File: config.mk
export PLATFORM = asap7
export DESIGN_NAME = fsmc_write_rx
export DESIGN_NICKNAME = d
export VERILOG_FILES = /design/src/rtl/fsmc_write_rx.sv
export SDC_FILE = /design/constraint.sdc
export NUM_CORES = 1
export LEC_CHECK = 0
export BUFFER_PORTS_ARGS = -buffer_cell BUFx2_ASAP7_75t_R
export CORE_MARGIN = 1.5
export CORE_UTILIZATION = 40
export CORNER = BC
export CTS_CLUSTER_DIAMETER = 8
export CTS_CLUSTER_SIZE = 16
export DETAILED_ROUTE_END_ITERATION = 10
export PLACE_DENSITY_LB_ADDON = 0.3
export SETUP_SLACK_MARGIN = 50.0
export SLEW_MARGIN = 15
export SYNTH_ARGS = -nofsm -noshare
export SYNTH_HDL_FRONTEND = slang
export SYNTH_SLANG_ARGS = --single-unit
File: constraint.sdc
# times in ps, capacitances in fF
create_clock -name clk_80mhz -period 370 [get_ports clk_80mhz]
set_input_delay 37 -clock clk_80mhz [delete_from_list [all_inputs] [get_ports clk_80mhz]]
set_output_delay 37 -clock clk_80mhz [all_outputs]
set_load 2 [all_outputs]
File: src/rtl/fsmc_write_rx.sv
// FSMC write receiver: synchronizes the MCU write strobe, filters glitches,
// and routes command words to cmd_code and data words into a FWFT FIFO.
//
// Ports:
//   clk_80mhz, rst_n       - single clock, async active-low reset
//   fsmc_nwe/cle/d_in      - asynchronous FSMC write-side pins (input only)
//   wr_data/valid/ready    - FWFT FIFO head and pop handshake
//   cmd_code, cmd_strobe   - last command word and its one-cycle update pulse
//   fifo_level, overflow   - words held and sticky drop flag
//   ovf_clear              - clears overflow (a same-cycle set wins)
module fsmc_write_rx #(
    parameter int unsigned FIFO_DEPTH = 16,
    parameter logic [15:0] FLUSH_CMD  = 16'hC1EA
) (
    input  logic                          clk_80mhz,
    input  logic                          rst_n,
    input  logic                          fsmc_nwe,
    input  logic                          fsmc_cle,
    input  logic [15:0]                   fsmc_d_in,
    output logic [15:0]                   wr_data,
    output logic                          wr_valid,
    input  logic                          wr_ready,
    output logic [15:0]                   cmd_code,
    output logic                          cmd_strobe,
    output logic [$clog2(FIFO_DEPTH):0]   fifo_level,
    output logic                          overflow,
    input  logic                          ovf_clear
);

    localparam int unsigned AW = $clog2(FIFO_DEPTH);
    localparam int unsigned LW = AW + 1;

    typedef enum logic [1:0] {
        IDLE,
        LOW,
        COMMIT
    } state_t;

    // Synchronizers: all three paths share the same depth so data and
    // cle stay aligned with the strobe they belong to.
    logic [1:0]  nwe_sync;
    logic [1:0]  cle_sync;
    logic [15:0] d_sync1;
    logic [15:0] d_sync2;
    logic        nwe_s;
    logic        cle_s;
    logic [15:0] d_s;

    always_ff @(posedge clk_80mhz or negedge rst_n) begin
        if (!rst_n) begin
            nwe_sync <= 2'b11;
            cle_sync <= 2'b00;
            d_sync1  <= '0;
            d_sync2  <= '0;
        end else begin
            nwe_sync <= {nwe_sync[0], fsmc_nwe};
            cle_sync <= {cle_sync[0], fsmc_cle};
            d_sync1  <= fsmc_d_in;
            d_sync2  <= d_sync1;
        end
    end

    assign nwe_s = nwe_sync[1];
    assign cle_s = cle_sync[1];
    assign d_s   = d_sync2;

    // Strobe FSM
    state_t      state;
    logic [1:0]  low_cnt;
    logic        cle_l;
    logic [15:0] d_l;

    always_ff @(posedge clk_80mhz or negedge rst_n) begin
        if (!rst_n) begin
            state      <= IDLE;
            low_cnt    <= '0;
            cle_l      <= 1'b0;
            d_l        <= '0;
            cmd_code   <= '0;
            cmd_strobe <= 1'b0;
        end else begin
            cmd_strobe <= 1'b0;
            unique case (state)
                IDLE: begin
                    if (!nwe_s) begin
                        state   <= LOW;
                        low_cnt <= '0;
                    end
                end
                LOW: begin
                    // Keep sampling until the strobe rises; the word
                    // committed is the last one seen while still in LOW.
                    d_l   <= d_s;
                    cle_l <= cle_s;
                    if (low_cnt != 2'd3) begin
                        low_cnt <= low_cnt + 2'd1;
                    end
                    if (nwe_s) begin
                        // Too short a low phase is treated as a glitch.
                        state <= (low_cnt >= 2'd2) ? COMMIT : IDLE;
                    end
                end
                COMMIT: begin
                    state <= IDLE;
                    if (cle_l) begin
                        cmd_code   <= d_l;
                        cmd_strobe <= 1'b1;
                    end
                end
                default: begin
                    state <= IDLE;
                end
            endcase
        end
    end

    // Commit decode
    logic commit;
    logic cmd_commit;
    logic data_commit;
    logic flush;
    logic full;
    logic pop;
    logic push;
    logic drop;

    assign commit      = (state == COMMIT);
    assign cmd_commit  = commit & cle_l;
    assign data_commit = commit & ~cle_l;
    assign flush       = cmd_commit & (d_l == FLUSH_CMD);

    assign full = (fifo_level == LW'(FIFO_DEPTH));
    assign pop  = wr_valid & wr_ready;
    // A pop in the same cycle frees the slot, so a full FIFO still accepts.
    assign push = data_commit & (~full | pop);
    assign drop = data_commit & full & ~pop;

    // FIFO storage
    logic [15:0]   mem [FIFO_DEPTH];
    logic [AW-1:0] wr_ptr;
    logic [AW-1:0] rd_ptr;

    always_ff @(posedge clk_80mhz) begin
        if (push) begin
            mem[wr_ptr] <= d_l;
        end
    end

    always_ff @(posedge clk_80mhz or negedge rst_n) begin
        if (!rst_n) begin
            wr_ptr     <= '0;
            rd_ptr     <= '0;
            fifo_level <= '0;
        end else if (flush) begin
            // Flush outranks any pop requested this cycle.
            rd_ptr     <= wr_ptr;
            fifo_level <= '0;
        end else begin
            if (push) begin
                wr_ptr <= wr_ptr + AW'(1);
            end
            if (pop) begin
                rd_ptr <= rd_ptr + AW'(1);
            end
            if (push && !pop) begin
                fifo_level <= fifo_level + LW'(1);
            end else if (pop && !push) begin
                fifo_level <= fifo_level - LW'(1);
            end
        end
    end

    always_ff @(posedge clk_80mhz or negedge rst_n) begin
        if (!rst_n) begin
            overflow <= 1'b0;
        end else begin
            overflow <= drop | (overflow & ~ovf_clear);
        end
    end

    assign wr_valid = (fifo_level != '0);
    assign wr_data  = wr_valid ? mem[rd_ptr] : 16'h0000;

endmodule

Word level (Yosys, flattened, before mapping)
Memories as Yosys holds them, arrays and structs flattened. Index checks and enable logic that the tools add are counted.

Add/sub/neg operators: 5. Multiply operators: 0. Divide/modulo/power cells: 0. Magnitude comparators: 1. Equal/unequal tests: 8. Shift operators: 0. Muxes and demuxes: 17. Bitwise gates (word level): 15. Reduce and logical (&&, ||, !) cells: 13.

Operators with widths (count): 16-bit equality test (second input constant) (1); 16-bit 2-to-1 mux (1); 5-bit 2-to-1 mux (3); 2-bit 2-to-1 mux (5); 4-bit by 1-bit adder with 4-bit output (second input constant) (2); 1-bit bitwise AND (8); 4-bit 2-to-1 mux (2); 2-bit inequality test (second input constant) (4); 2-bit case mux with 2 select lines (2); 2-bit AND reduction (3); 5-bit by 1-bit adder with 5-bit output (second input constant) (1); 5-bit equality test (second input constant) (1); 1-bit NOT (5); 5-bit nonzero test (1); 5-bit by 1-bit subtractor with 5-bit output (second input constant) (1); 1-bit 2-to-1 mux (4); 2-bit nonzero test (2); 3-bit AND reduction (1); 3-bit nonzero test (1); 2-bit by 1-bit adder with 2-bit output (second input constant) (1); 2-bit by 1-bit equality test with 1-bit output (second input constant) (1); 2-bit equality test (second input constant) (1); 2-bit greater-or-equal comparator (second input constant) (1); 1-bit logical AND (2); 3 further kinds (5).

Register bits: 88. Bits in latches: 0. Memory bits (writable): 256. ROM bits: 0. Input port bits: 22. Output and inout port bits: 40. Logic and storage cells: 74. Memories kept: 1.

Memory list: mem (words 16, bits a word 16, rd ports 1, clocked after Yosys merged registers in 0, wr ports 1, line 139) `logic [15:0] mem [FIFO_DEPTH];`.

Longest topological paths before layout
Gate-level depths: netlist (run 1).

Word-level depth: 9. Gate-level depth with buffers: 11. Mapped depth without buffers: 10.

Worst setup path after synthesis (run 1)
No wires, ideal clock.

Kind: register to register. From: register fifo_level[2]. To: register fifo_level[3]. Library setup time: 14.7 ps. Arrival: 270.5 ps. Required time: 355.3 ps. Setup slack: 84.8 ps. Stages on the path, launching flop included: 11. Path buffers: 0. Period minus slack after synthesis: 285.2 ps. Path through: DFFASRHQNx1 AND4x2 OR2x2 AND3x1 INVx1 FAx1 FAx1 INVx1 AND3x1 OA21x2 OA21x2.

Longest elaborated chain between the ends: 7. Elaborated cells on any way between the ends: 16. Classes of those cells: add/sub (2); eq/ne (1); mux (3); bitwise (4); reduce/logical (6).

RTL lines: start, declared (line 25) `output logic [$clog2(FIFO_DEPTH):0] fifo_level,`; start signal, assigned (line 166) `fifo_level <= fifo_level + LW'(1);`; start signal, assigned (line 168) `fifo_level <= fifo_level - LW'(1);`; branches (longest 7 deep; another with 5-bit by 1-bit subtractor with 5-bit output).

Parallel ways; which one is timed is not known. The select of a mux whose other input is x is not followed. A chain may end at the register's enable or synchronous reset.

Worst setup path in the final report (run 1)
From: register rd_ptr[0]. To: output port wr_data[11].

Longest elaborated chain between the ends: 2.

RTL lines: start, declared (line 141) `logic [AW-1:0] rd_ptr;`; start signal, assigned (line 156) `rd_ptr <= wr_ptr;`; start signal, assigned (line 163) `rd_ptr <= rd_ptr + AW'(1);`; memory read 16 x 16 bit; 16-bit 2-to-1 mux (line 182) `assign wr_data = wr_valid ? mem[rd_ptr] : 16'h0000;`; end, declared (line 20) `output logic [15:0] wr_data,`.

Every way passes these cells.

==> flow_summary_export.csv, run 1 <==
group,metric,value,unit
critical_path,timing.critical_path.buf_inv,3,
sta,final.setup.tns,0,ps
cells_and_area,final_core_util,45.5,%
cells_and_area,stdcell_count,2132,
sta,fin_skew,8.68,ps
sta,rsz0062_at_grt,"true",
detailed_routing,finalWirelength,5100,um
cts,cts_root_buffer,"BUFx8",
cts,numCtsBuffers,28,
pwr,share_comb_of_total_power,42.0,%
placed_design,routabilityCongestion,0.560,
yosys,synthDistinctLibCells,36,
yosys,synthTopCellsByCount,"294 x NAND2x1, 256 x DFFHQNx1, 197 x INVx1",
critical_path,rr_worst_depth,10,
floorplanning,fp.dieArea,744,um^2
critical_path,reg2reg_to,"fifo_level[3]$_DFFE_PN0P_",
pwr,p_total,5.60,mW
pwr,power.share.clock,25.6,%
detailed_routing,viasPerCell,7.44,
placed_design,place_area,242,um^2
yosys,synth_ff_type,"DFFHQNx1",
pwr,p_leak,169,nW
cts,cts_tree,"built",
worst_hold_path,hold_depth,4,
yosys,synth_top_area_share,31.6,%
sta,hold_viol,0,
sta,maxSlewHeadroom,36.3,%
detailed_routing,initialDrtViolationCount,324,
pwr,power-per-cell-area,21100,mW/mm^2
critical_path,cpLargestDelayFamily,"buffers and inverters",
cells_and_area,multi_input_comb_area,107,um^2
sta,timing.final.crit_share,87.3,%
global_route,grt_max_degree,58,
cts,htreeDepth,1,
detailed_routing,drt_pass1_iterations,5,
global_route,grtUsageTotal,8.13,%
detailed_routing,wl_per_cell,2.39,um
flow_run,drv_cap,0,
yosys,synth_area_leaders,"DFFHQNx1 32%, DFFASRHQNx1 14%, NAND2x1 11%",
pwr,peakVddDrop,0.00570,V
detailed_routing,dr_wl_m4,487,um
sta,hold_ws,3.54,ps
critical_path,cp-startpoint,"rd_ptr[0]$_DFFE_PN0P_",
critical_path,reg2reg_from,"fifo_level[2]$_DFFE_PN0P_",
critical_path,crit_required,333,ps
critical_path,crit_path_end,"wr_data[11]",
sta,fin_crit,323,ps
floorplanning,coreArea,583,um^2
floorplanning,die_x,27.3,um
pwr,swShare,33.3,%
critical_path,crit_chain,"BUFx6f -> BUFx16f -> NAND2x1 -> OA211x2 -> OR3x1 -> AND3x1 -> OA21x2 -> BUFx2",
yosys,synthArstFlopShare,25.6,%
cells_and_area,nets,1959,
critical_path,cp_slowest_cell,"DFFASRHQNx1",
global_route,overflow,0,
cells_and_area,diodes,0,
cts,path_clk_slew,11,ps
sta,worst_pin_slew,204,ps
critical_path,slowest_delay,42,ps
yosys,syn_area,236,um^2
floorplanning,start_util,40.5,%
sta,worst_slack,46.8,ps
critical_path,crit_fanout,38,
cells_and_area,regArea,108,um^2
placed_design,port_buffers,61,
detailed_routing,vias,15859,
worst_hold_path,min_path_type,"in -> reg",
yosys,ys_seq_area_share,45.8,%
critical_path,rrSetupSlack,65,ps
yosys,synth_warnings,1,
yosys,synth_top_cell_by_area,"DFFHQNx1",
critical_path,path_depth,8,
yosys,syn_inst,1761,
floorplanning,fp.dieH,27.3,um
critical_path,critical_path_class,"reg -> out",
critical_path,worstPathArrival,286,ps
cells_and_area,fin_area,265,um^2
placed_design,dpl.hpwl,3070,um
critical_path,cp-end-kind,"output pin",
sta,fmax,3090,MHz
global_route,grt_pass1_wl,7740,um
floorplanning,ios,62,
cts,clk_latency,75,ps
placed_design,placed_cells,1983,
detailed_routing,m2_length,2130,um
placed_design,dp_slack,71.7,ps
run_status,status,"finished clean",
yosys,yosysMostFrequentCell,"NAND2x1",
global_route,first_global_vias,13951,
cells_and_area,area_delta_synth_final,12.4,%
pwr,intPower,3.73,mW
pwr,switching_power,1.87,mW
cells_and_area,fill_cells,2790,
sta,slew_viol_final,0,
cells_and_area,drive_gt1_share,36.4,%
yosys,avgSynthCellArea,0.134,um^2
sta,setup_viol,0,
detailed_routing,drc_errors,0,
detailed_routing,wl_m3,2410,um
yosys,ys_ff_latch,344,
pwr,power_frac_seq,32.4,%
cts,numClockSinks,344,
detailed_routing,postRouteAntennaNets,0,
cts,ctsLongestPathBuffers,3,
floorplanning,rows,89,
critical_path,start_kind,"flip-flop",
==> power by group through the flow <==
stage,clock (mW),sequential [mW],combinational (mW)
6_report,1.43,1.81,2.35
5_1_grt,1.49,1.82,2.45
4_1_cts,1.44,1.81,2.30
3_5_place_dp,0,1.85,2.06
3_3_place_gp,0,1.85,2.05
2_1_floorplan,0,1.83,1.73
==> placed cells by master, fill, tap and decap left out, types with 7 or more instances in the layout <==
cell	instances
BUFx2	135
BUFx4f	8
AND3x1	58
DFFHQNx1	256
BUFx12f	15
TIEHIx1	88
AND2x2	108
INVx1	196
NAND2x1	293
DFFASRHQNx1	88
OR5x1	12
OR4x1	11
AND4x1	9
OR3x1	78
BUFx3	44
BUFx16f	28
AOI21x1	129
OA211x2	130
AO21x1	7
BUFx6f	11
OA21x2	188
==> kinds of logic after synthesis <==
group	after synthesis	share of synthesized area, %
AND/OR/NAND/NOR	600	23.2
AO/OA/AOI/OAI	461	21.6
buffers and inverters	347	8.76
flip-flops	344	45.8
XOR/XNOR	6	0.408
adder cells (fa/ha/maj)	2	0.173
other	1	0.0185
==> area by class of cell <==
class                   instances  area share [%]
flip-flops and latches        344            40.7
clock inverters                 6           0.264
tie cells                      88            1.45
inverters                     198            3.28
multi-input cells            1069            40.4
clock buffers                  43            4.31
repair buffers                206            7.55
well taps                     178            1.96
==> registers in the layout, indices dropped and copies added, names as in the netlist <==
name        count
cle_l           1
cle_sync        2
cmd_code       16
cmd_strobe      1
d_l            16
d_s            16
d_sync1        16
fifo_level      5
low_cnt         2
mem           256
nwe_sync        2
overflow        1
rd_ptr          4
state           2
wr_ptr          4
==> worst min path at each step <==
stage	start	endpoint	slack (ps)
after global placement	d_sync1[12]$_DFF_PN0_	d_s[12]$_DFF_PN0_	31
after floorplan	rst_n	nwe_sync[0]$_DFF_PN1_	11
after global routing	wr_ready	overflow$_DFF_PN0_	0.5
after CTS	wr_ready	overflow$_DFF_PN0_	0.1
after detailed placement	d_sync1[0]$_DFF_PN0_	d_s[0]$_DFF_PN0_	31
final	wr_ready	overflow$_DFF_PN0_	4
==> worst min-delay path, stage by stage <==
cell and delay [ps]:
BUFx2 12, NOR2x1 8, AO32x1 18, BUFx2 13
==> timing repair <==
action,in CTS,in global routing
hold buffers,76,1
endpoints found under the setup margin,16,16
gates resized for setup,65,18
hold endpoints to repair,19,2
setup buffers,5,1
gates cloned,15,2
pin swaps,6,15
==> per-layer routing <==
| layer | track usage (%) | part of all wire, % | up-vias |
|---|---|---|---|
| M1 | - | - | 6044 |
| M2 | 20.4 | 42 | 8996 |
| M3 | 16.2 | 47 | 762 |
| M4 | 2.13 | 9.5 | 57 |
| M5 | 0.934 | 1.4 | 0 |
| M6 | 0 | 0 | 0 |
| M7 | 0 | 0 | - |
No activity file was read; power rests on OpenSTA's default activity.
==> run 2, diff against run 1 <==
ABC_AREA = 1   (was unset)
==> flow_summary_export.csv, run 2 <==
group,metric,value,unit
sta,timing.final.crit_share,84.2,%
run_status,status,"finished clean",
yosys,synth_top_cell_by_area,"DFFHQNx1",
detailed_routing,drt_pass1_iterations,4,
sta,final.setup.tns,0,ps
placed_design,routabilityCongestion,0.549,
global_route,grtUsageTotal,7.54,%
pwr,p_total,6.06,mW
sta,worst_pin_slew,147,ps
placed_design,port_buffers,61,
critical_path,crit_required,333,ps
global_route,grt_pass1_wl,7260,um
yosys,avgSynthCellArea,0.138,um^2
global_route,overflow,0,
cells_and_area,top_register,"mem",
placed_design,dpl.hpwl,2800,um
detailed_routing,vias,15092,
sta,fin_skew,7.45,ps
cells_and_area,drive_gt1_share,32.1,%
critical_path,reg2reg_to,"fifo_level[3]$_DFFE_PN0P_",
floorplanning,rows,89,
critical_path,rrSetupSlack,78,ps
cells_and_area,nets,1903,
worst_hold_path,worstHoldStart,"wr_ready",
yosys,synth_warnings,1,
critical_path,crit_fanout,14,
critical_path,critical_path_class,"reg -> out",
detailed_routing,finalWirelength,4810,um
cells_and_area,mostFrequentLayoutCells,"321 x OA21x2, 269 x NAND2x1, 256 x DFFHQNx1",
detailed_routing,wl_m3,2310,um
sta,rsz0062_at_grt,"true",
critical_path,cp-end-kind,"output pin",
global_route,grt_max_degree,59,
yosys,synthTopCellsByCount,"321 x OA21x2, 269 x NAND2x1, 256 x DFFHQNx1",
floorplanning,start_util,40.4,%
pwr,switching_power,2.23,mW
detailed_routing,m2_length,2110,um
worst_hold_path,hold_path_end,"rd_ptr[2]$_DFFE_PN0P_",
flow_run,drv_cap,0,
detailed_routing,drc_errors,0,
cts,cts_root_buffer,"BUFx8",
detailed_routing,initialDrtViolationCount,252,
detailed_routing,viasPerCell,7.30,
sta,maxSlewHeadroom,53.9,%
sta,slew_viol_final,0,
critical_path,worstPathArrival,275,ps
sta,fmax,3210,MHz
critical_path,reg2reg_from,"fifo_level[3]$_DFFE_PN0P_",
cts,numClockSinks,344,
yosys,synth_area_leaders,"DFFHQNx1 32%, DFFASRHQNx1 14%, OA21x2 14%",
cells_and_area,final_common_cell,"OA21x2",
yosys,yosysMostFrequentCell,"OA21x2",
pwr,power-per-cell-area,23300,mW/mm^2
yosys,syn_area,234,um^2
cts,path_clk_slew,12,ps
cts,ctsLongestPathBuffers,3,
cells_and_area,largest_reg_flops,256,
yosys,syn_inst,1693,
pwr,power_frac_seq,32.8,%
detailed_routing,dr_wl_m4,336,um
cts,cts_tree,"built",
floorplanning,coreArea,580,um^2
cells_and_area,fill_cells,2722,
worst_hold_path,hold_depth,5,
yosys,synth_top_area_share,31.9,%
floorplanning,fp.dieH,27.2,um
cts,htreeDepth,1,
cts,numCtsBuffers,26,
pwr,p_leak,157,nW
sta,setup_viol,0,
floorplanning,die_x,27.2,um
detailed_routing,postRouteAntennaNets,0,
critical_path,rr_worst_depth,10,
cts,clk_latency,73,ps
worst_hold_path,min_path_type,"in -> reg",
pwr,power.share.clock,20.3,%
yosys,synth_ff_type,"DFFHQNx1",
yosys,ys_ff_latch,344,
sta,hold_viol,0,
yosys,synthArstFlopShare,25.6,%
floorplanning,fp.dieArea,740,um^2
pwr,intPower,3.83,mW
floorplanning,ios,62,
global_route,first_global_vias,13556,
pwr,share_comb_of_total_power,47.0,%
yosys,ys_seq_area_share,46.1,%
pwr,swShare,36.8,%
detailed_routing,wl_per_cell,2.32,um
cells_and_area,diodes,0,
sta,fin_crit,312,ps
yosys,synthDistinctLibCells,29,
critical_path,start_kind,"flip-flop",
cells_and_area,area_delta_synth_final,10.9,%
pwr,peakVddDrop,0.00676,V
==> run 2: changes by cell type after synthesis, sizes merged, moves of 26 or more <==
cell / before / now
AO21: 7 / 147
AND2: 113 / 14
OR3: 79 / 0
OA21: 188 / 321
INV: 198 / 98
NOR2: 8 / 181
OAI21: 3 / 54
AOI21: 129 / 83
BUF: 149 / 123
AND3: 59 / 12
OA211: 130 / 0
==> run 2: what timing repair did <==
| action | CTS | global route |
|---|---|---|
| gates resized for setup | 9 | 26 |
| pin swaps | 0 | 17 |
| endpoints found under the hold margin | 52 | 0 |
| setup buffers | 4 | 15 |
| setup endpoints to repair | 16 | 16 |
| cloned | 3 | 10 |
| hold buffers | 81 | 0 |
==> run 2: worst max-delay path by stage <==
stage	from	slack [ps]	cells past startpoint	to
after floorplan	fifo_level[2]$_DFFE_PN0P_	95	9	fifo_level[3]$_DFFE_PN0P_
after global placement	fifo_level[2]$_DFFE_PN0P_	84	9	fifo_level[3]$_DFFE_PN0P_
after detailed placement	fifo_level[2]$_DFFE_PN0P_	77	9	fifo_level[3]$_DFFE_PN0P_
after CTS	rd_ptr[0]$_DFFE_PN0P_	51	10	wr_data[7]
after global routing	rd_ptr[1]$_DFFE_PN0P_	44	8	wr_data[7]
final	rd_ptr[0]$_DFFE_PN0P_	58	9	wr_data[15]
==> run 2: critical path, cell delays in order (launching register included) <==
cell	delay, ps
DFFASRHQNx1	42
BUFx6f	21
BUFx6f	17
BUFx8	24
AO21x1	20
AOI21x1	9
OA21x2	18
OAI21x1	10
AOI21x1	14
BUFx3	19
==> run 2: routing by layer <==
metal / GRT usage (%) / part of all wire (%)
M2: 19.0 / 44
M3: 15.3 / 48
M4: 1.56 / 7.0
M5: 0.790 / 1.2
M6: 0 / 0
M7: 0 / 0
==> run 2: cell type report <==
class                   count  area, um^2  share of cell area [%]
flip-flops and latches    344         108                    41.6
clock inverters             2       0.467                   0.180
inverters                  98        4.49                    1.73
repair buffers            192        17.7                    6.80
repair inverters            2       0.117                  0.0449
clock buffers              37        9.32                    3.59
well taps                 178        5.19                    2.00
multi-input cells        1127         111                    42.6
tie cells                  88        3.85                    1.48
==> run 2: metrics by stage <==
step	worst slack [ps]	area, um^2	hold slack [ps]	util, %	cells
floorplan	95.4	238	11.2	-	1780
global placement	84.2	239	30.9	41.2	1916
detailed placement	77.0	239	31.1	41.2	1916
CTS	50.5	256	4.72	44.1	2043
global route	44.1	260	8.15	44.8	2068
finish	58.3	260	9.50	44.8	2068
==> run 2: kinds of logic (layout without fill, tap and decap cells) <==
logic type / count (synthesis) / in the layout / share of synthesized area [%]
AOI/OAI and AO/OA: 609 / 609 / 26.5
and+or+nand+nor: 507 / 507 / 20.0
adders and majority gates: 2 / 2 / 0.174
buffers and inverters: 221 / 331 / 6.60
DFF: 344 / 344 / 46.1
other: 1 / 88 / 0.0187
xor gates and xnor gates: 9 / 9 / 0.616
==> run 2: power groups by stage <==
| stage | sequential, mW | combinational [mW] | clock [mW] |
|---|---|---|---|
| floorplan | 2.02 | 2.17 | 0 |
| global placement | 2.03 | 2.58 | 0 |
| detailed placement | 2.04 | 2.59 | 0 |
| CTS | 1.99 | 2.67 | 1.24 |
| global route | 2.00 | 2.99 | 1.28 |
| finish | 1.99 | 2.85 | 1.23 |
==> run 3, diff against run 2 <==
clock period = 270 ps   (was 370 ps; I/O delays follow)
==> flow_summary_export.csv, run 3 (synthesis gave the netlist of run 2 again) <==
group,metric,value,unit
critical_path,crit_required,243,ps
critical_path,rr_worst_depth,12,
run_status,status,"finished with violations",
critical_path,reg2reg_from,"fifo_level[1]$_DFFE_PN0P_",
flow_run,drv_cap,0,
global_route,overflow,0,
cells_and_area,diodes,0,
sta,fin_skew,8.44,ps
cts,numClockSinks,344,
floorplanning,fp.dieArea,740,um^2
cts,path_clk_slew,11,ps
cells_and_area,area_delta_synth_final,26.4,%
sta,timing.final.crit_share,110,%
cells_and_area,regArea,108,um^2
cts,cts_tree,"built",
floorplanning,rows,89,
critical_path,crit_fanout,7,
cts,clk_latency,77,ps
worst_hold_path,min_path_type,"in -> reg",
detailed_routing,finalWirelength,5720,um
placed_design,port_buffers,61,
critical_path,worstPathArrival,270,ps
global_route,grt_max_degree,49,
cells_and_area,fill_cells,2786,
detailed_routing,postRouteAntennaNets,0,
placed_design,placed_cells,1962,
pwr,power-per-cell-area,30800,mW/mm^2
sta,hold_viol,0,
critical_path,cp-startpoint,"rd_ptr[0]$_DFFE_PN0P_",
cts,cts_root_buffer,"BUFx8",
placed_design,routabilityCongestion,0.552,
floorplanning,coreArea,580,um^2
pwr,p_total,9.11,mW
cells_and_area,multi_input_comb_area,124,um^2
floorplanning,die_x,27.2,um
sta,worst_pin_slew,137,ps
detailed_routing,drc_errors,0,
sta,setup_viol,16,
sta,fmax,3370,MHz
cells_and_area,final_core_util,51.1,%
run_status,failed_checks,"negative setup slack",
cells_and_area,stdcell_count,2224,
pwr,peakVddDrop,0.0115,V
cells_and_area,largest_reg_flops,256,
floorplanning,start_util,40.4,%
pwr,p_leak,213,nW
floorplanning,ios,62,
detailed_routing,vias,16173,
cells_and_area,final_common_cell,"OA21x2",
sta,rsz0062_at_grt,"true",
critical_path,rrSetupSlack,15,ps
detailed_routing,viasPerCell,7.27,
detailed_routing,wl_per_cell,2.57,um
cells_and_area,mostFrequentLayoutCells,"321 x OA21x2, 256 x DFFHQNx1, 236 x NAND2x2",
sta,slew_viol_final,0,
critical_path,critical_path_class,"reg -> out",
placed_design,dp_slack,6.10,ps
global_route,first_global_vias,14698,
critical_path,cp-end-kind,"output pin",
cts,htreeDepth,1,
critical_path,reg2reg_to,"fifo_level[3]$_DFFE_PN0P_",
sta,worst_slack,-26.9,ps
floorplanning,fp.dieH,27.2,um
sta,maxSlewHeadroom,57.2,%
cts,numCtsBuffers,30,
cells_and_area,drive_gt1_share,48.6,%
cts,ctsLongestPathBuffers,3,
global_route,grtUsageTotal,9.17,%
global_route,grt_pass1_wl,8500,um
sta,hold_ws,5.63,ps
sta,fin_crit,297,ps
critical_path,crit_path_end,"wr_data[3]",
cells_and_area,nets,2047,
critical_path,start_kind,"flip-flop",
cells_and_area,top_register,"mem",
detailed_routing,drt_pass1_iterations,4,
placed_design,dpl.hpwl,3000,um
detailed_routing,initialDrtViolationCount,274,
worst_hold_path,worstHoldStart,"wr_ready",
## run 3: cell count changes in the layout (fill, tap and decap cells not counted), moves of 7 or more
| cell | delta |
|---|---|
| BUFx6f | +57 |
| NAND2x1 | -216 |
| BUFx4f | +8 |
| BUFx3 | +28 |
| NAND2x2 | +216 |
| BUFx12f | +17 |
| BUFx2 | +25 |
| BUFx16f | +7 |
| NOR2x2 | +11 |
| NOR2x1 | -11 |
## run 3: stage by stage
stage	instance area, um^2	TNS (ps)
2_1_floorplan	238	-3.99
3_3_place_gp	245	0
3_5_place_dp	245	0
4_1_cts	285	-370
5_1_grt	296	-540
6_report	296	-397
## run 3: layout make-up
type                       instances  share of cell area (%)
inverter                          98                    1.54
tie                               88                    1.30
timing repair inverter             2                  0.0345
sequential                       344                    36.5
tap                              178                    1.75
multi-input combinational       1129                    42.0
clock inverter                    11                   0.433
timing repair buffer             330                    12.5
clock buffer                      44                    3.96
## run 3: critical path, stage by stage, from the launching register on
cell         delay (ps)
DFFASRHQNx1          42
BUFx6f               19
BUFx12f              16
BUFx16f              21
AO21x1               15
AO21x1               18
AOI21x1              14
OAI21x1              15
AOI21x1              11
BUFx3                15
## run 3: layer usage
metal  track usage, %  vias up  wire [um]
M1                  -     6089          -
M6                  0        0          0
M5               1.04        0         99
M4               1.77       79        433
M3               20.3      739       3030
M7                  0        -          0
M2               21.0     9266       2150
## run 3: worst min-delay path by stage
| stage | slack [ps] | cells past startpoint | end |
|---|---|---|---|
| floorplan | 1 | 0 | nwe_sync[0]$_DFF_PN1_ |
| global placement | 28 | 1 | d_sync1[0]$_DFF_PN0_ |
| detailed placement | 28 | 1 | d_sync1[9]$_DFF_PN0_ |
| CTS | 2 | 5 | overflow$_DFF_PN0_ |
| global route | 5 | 5 | overflow$_DFF_PN0_ |
| finish | 6 | 5 | overflow$_DFF_PN0_ |
## run 3: where the power goes
| part | internal, mW | leakage [nW] | switching, mW |
|---|---|---|---|
| Clock | 1.25 | 12.4 | 0.827 |
| Combinational | 2.09 | 157 | 2.17 |
| Sequential | 2.44 | 42.9 | 0.334 |
## run 3: what timing repair did
| action | CTS | global route |
|---|---|---|
| cloned | 55 | 4 |
| hold endpoints to repair | 47 | 0 |
| pin swaps | 38 | 46 |
| gates resized for setup | 226 | 181 |
| setup buffers | 41 | 8 |
| setup endpoints to repair | 272 | 279 |
| hold buffers | 99 | 0 |
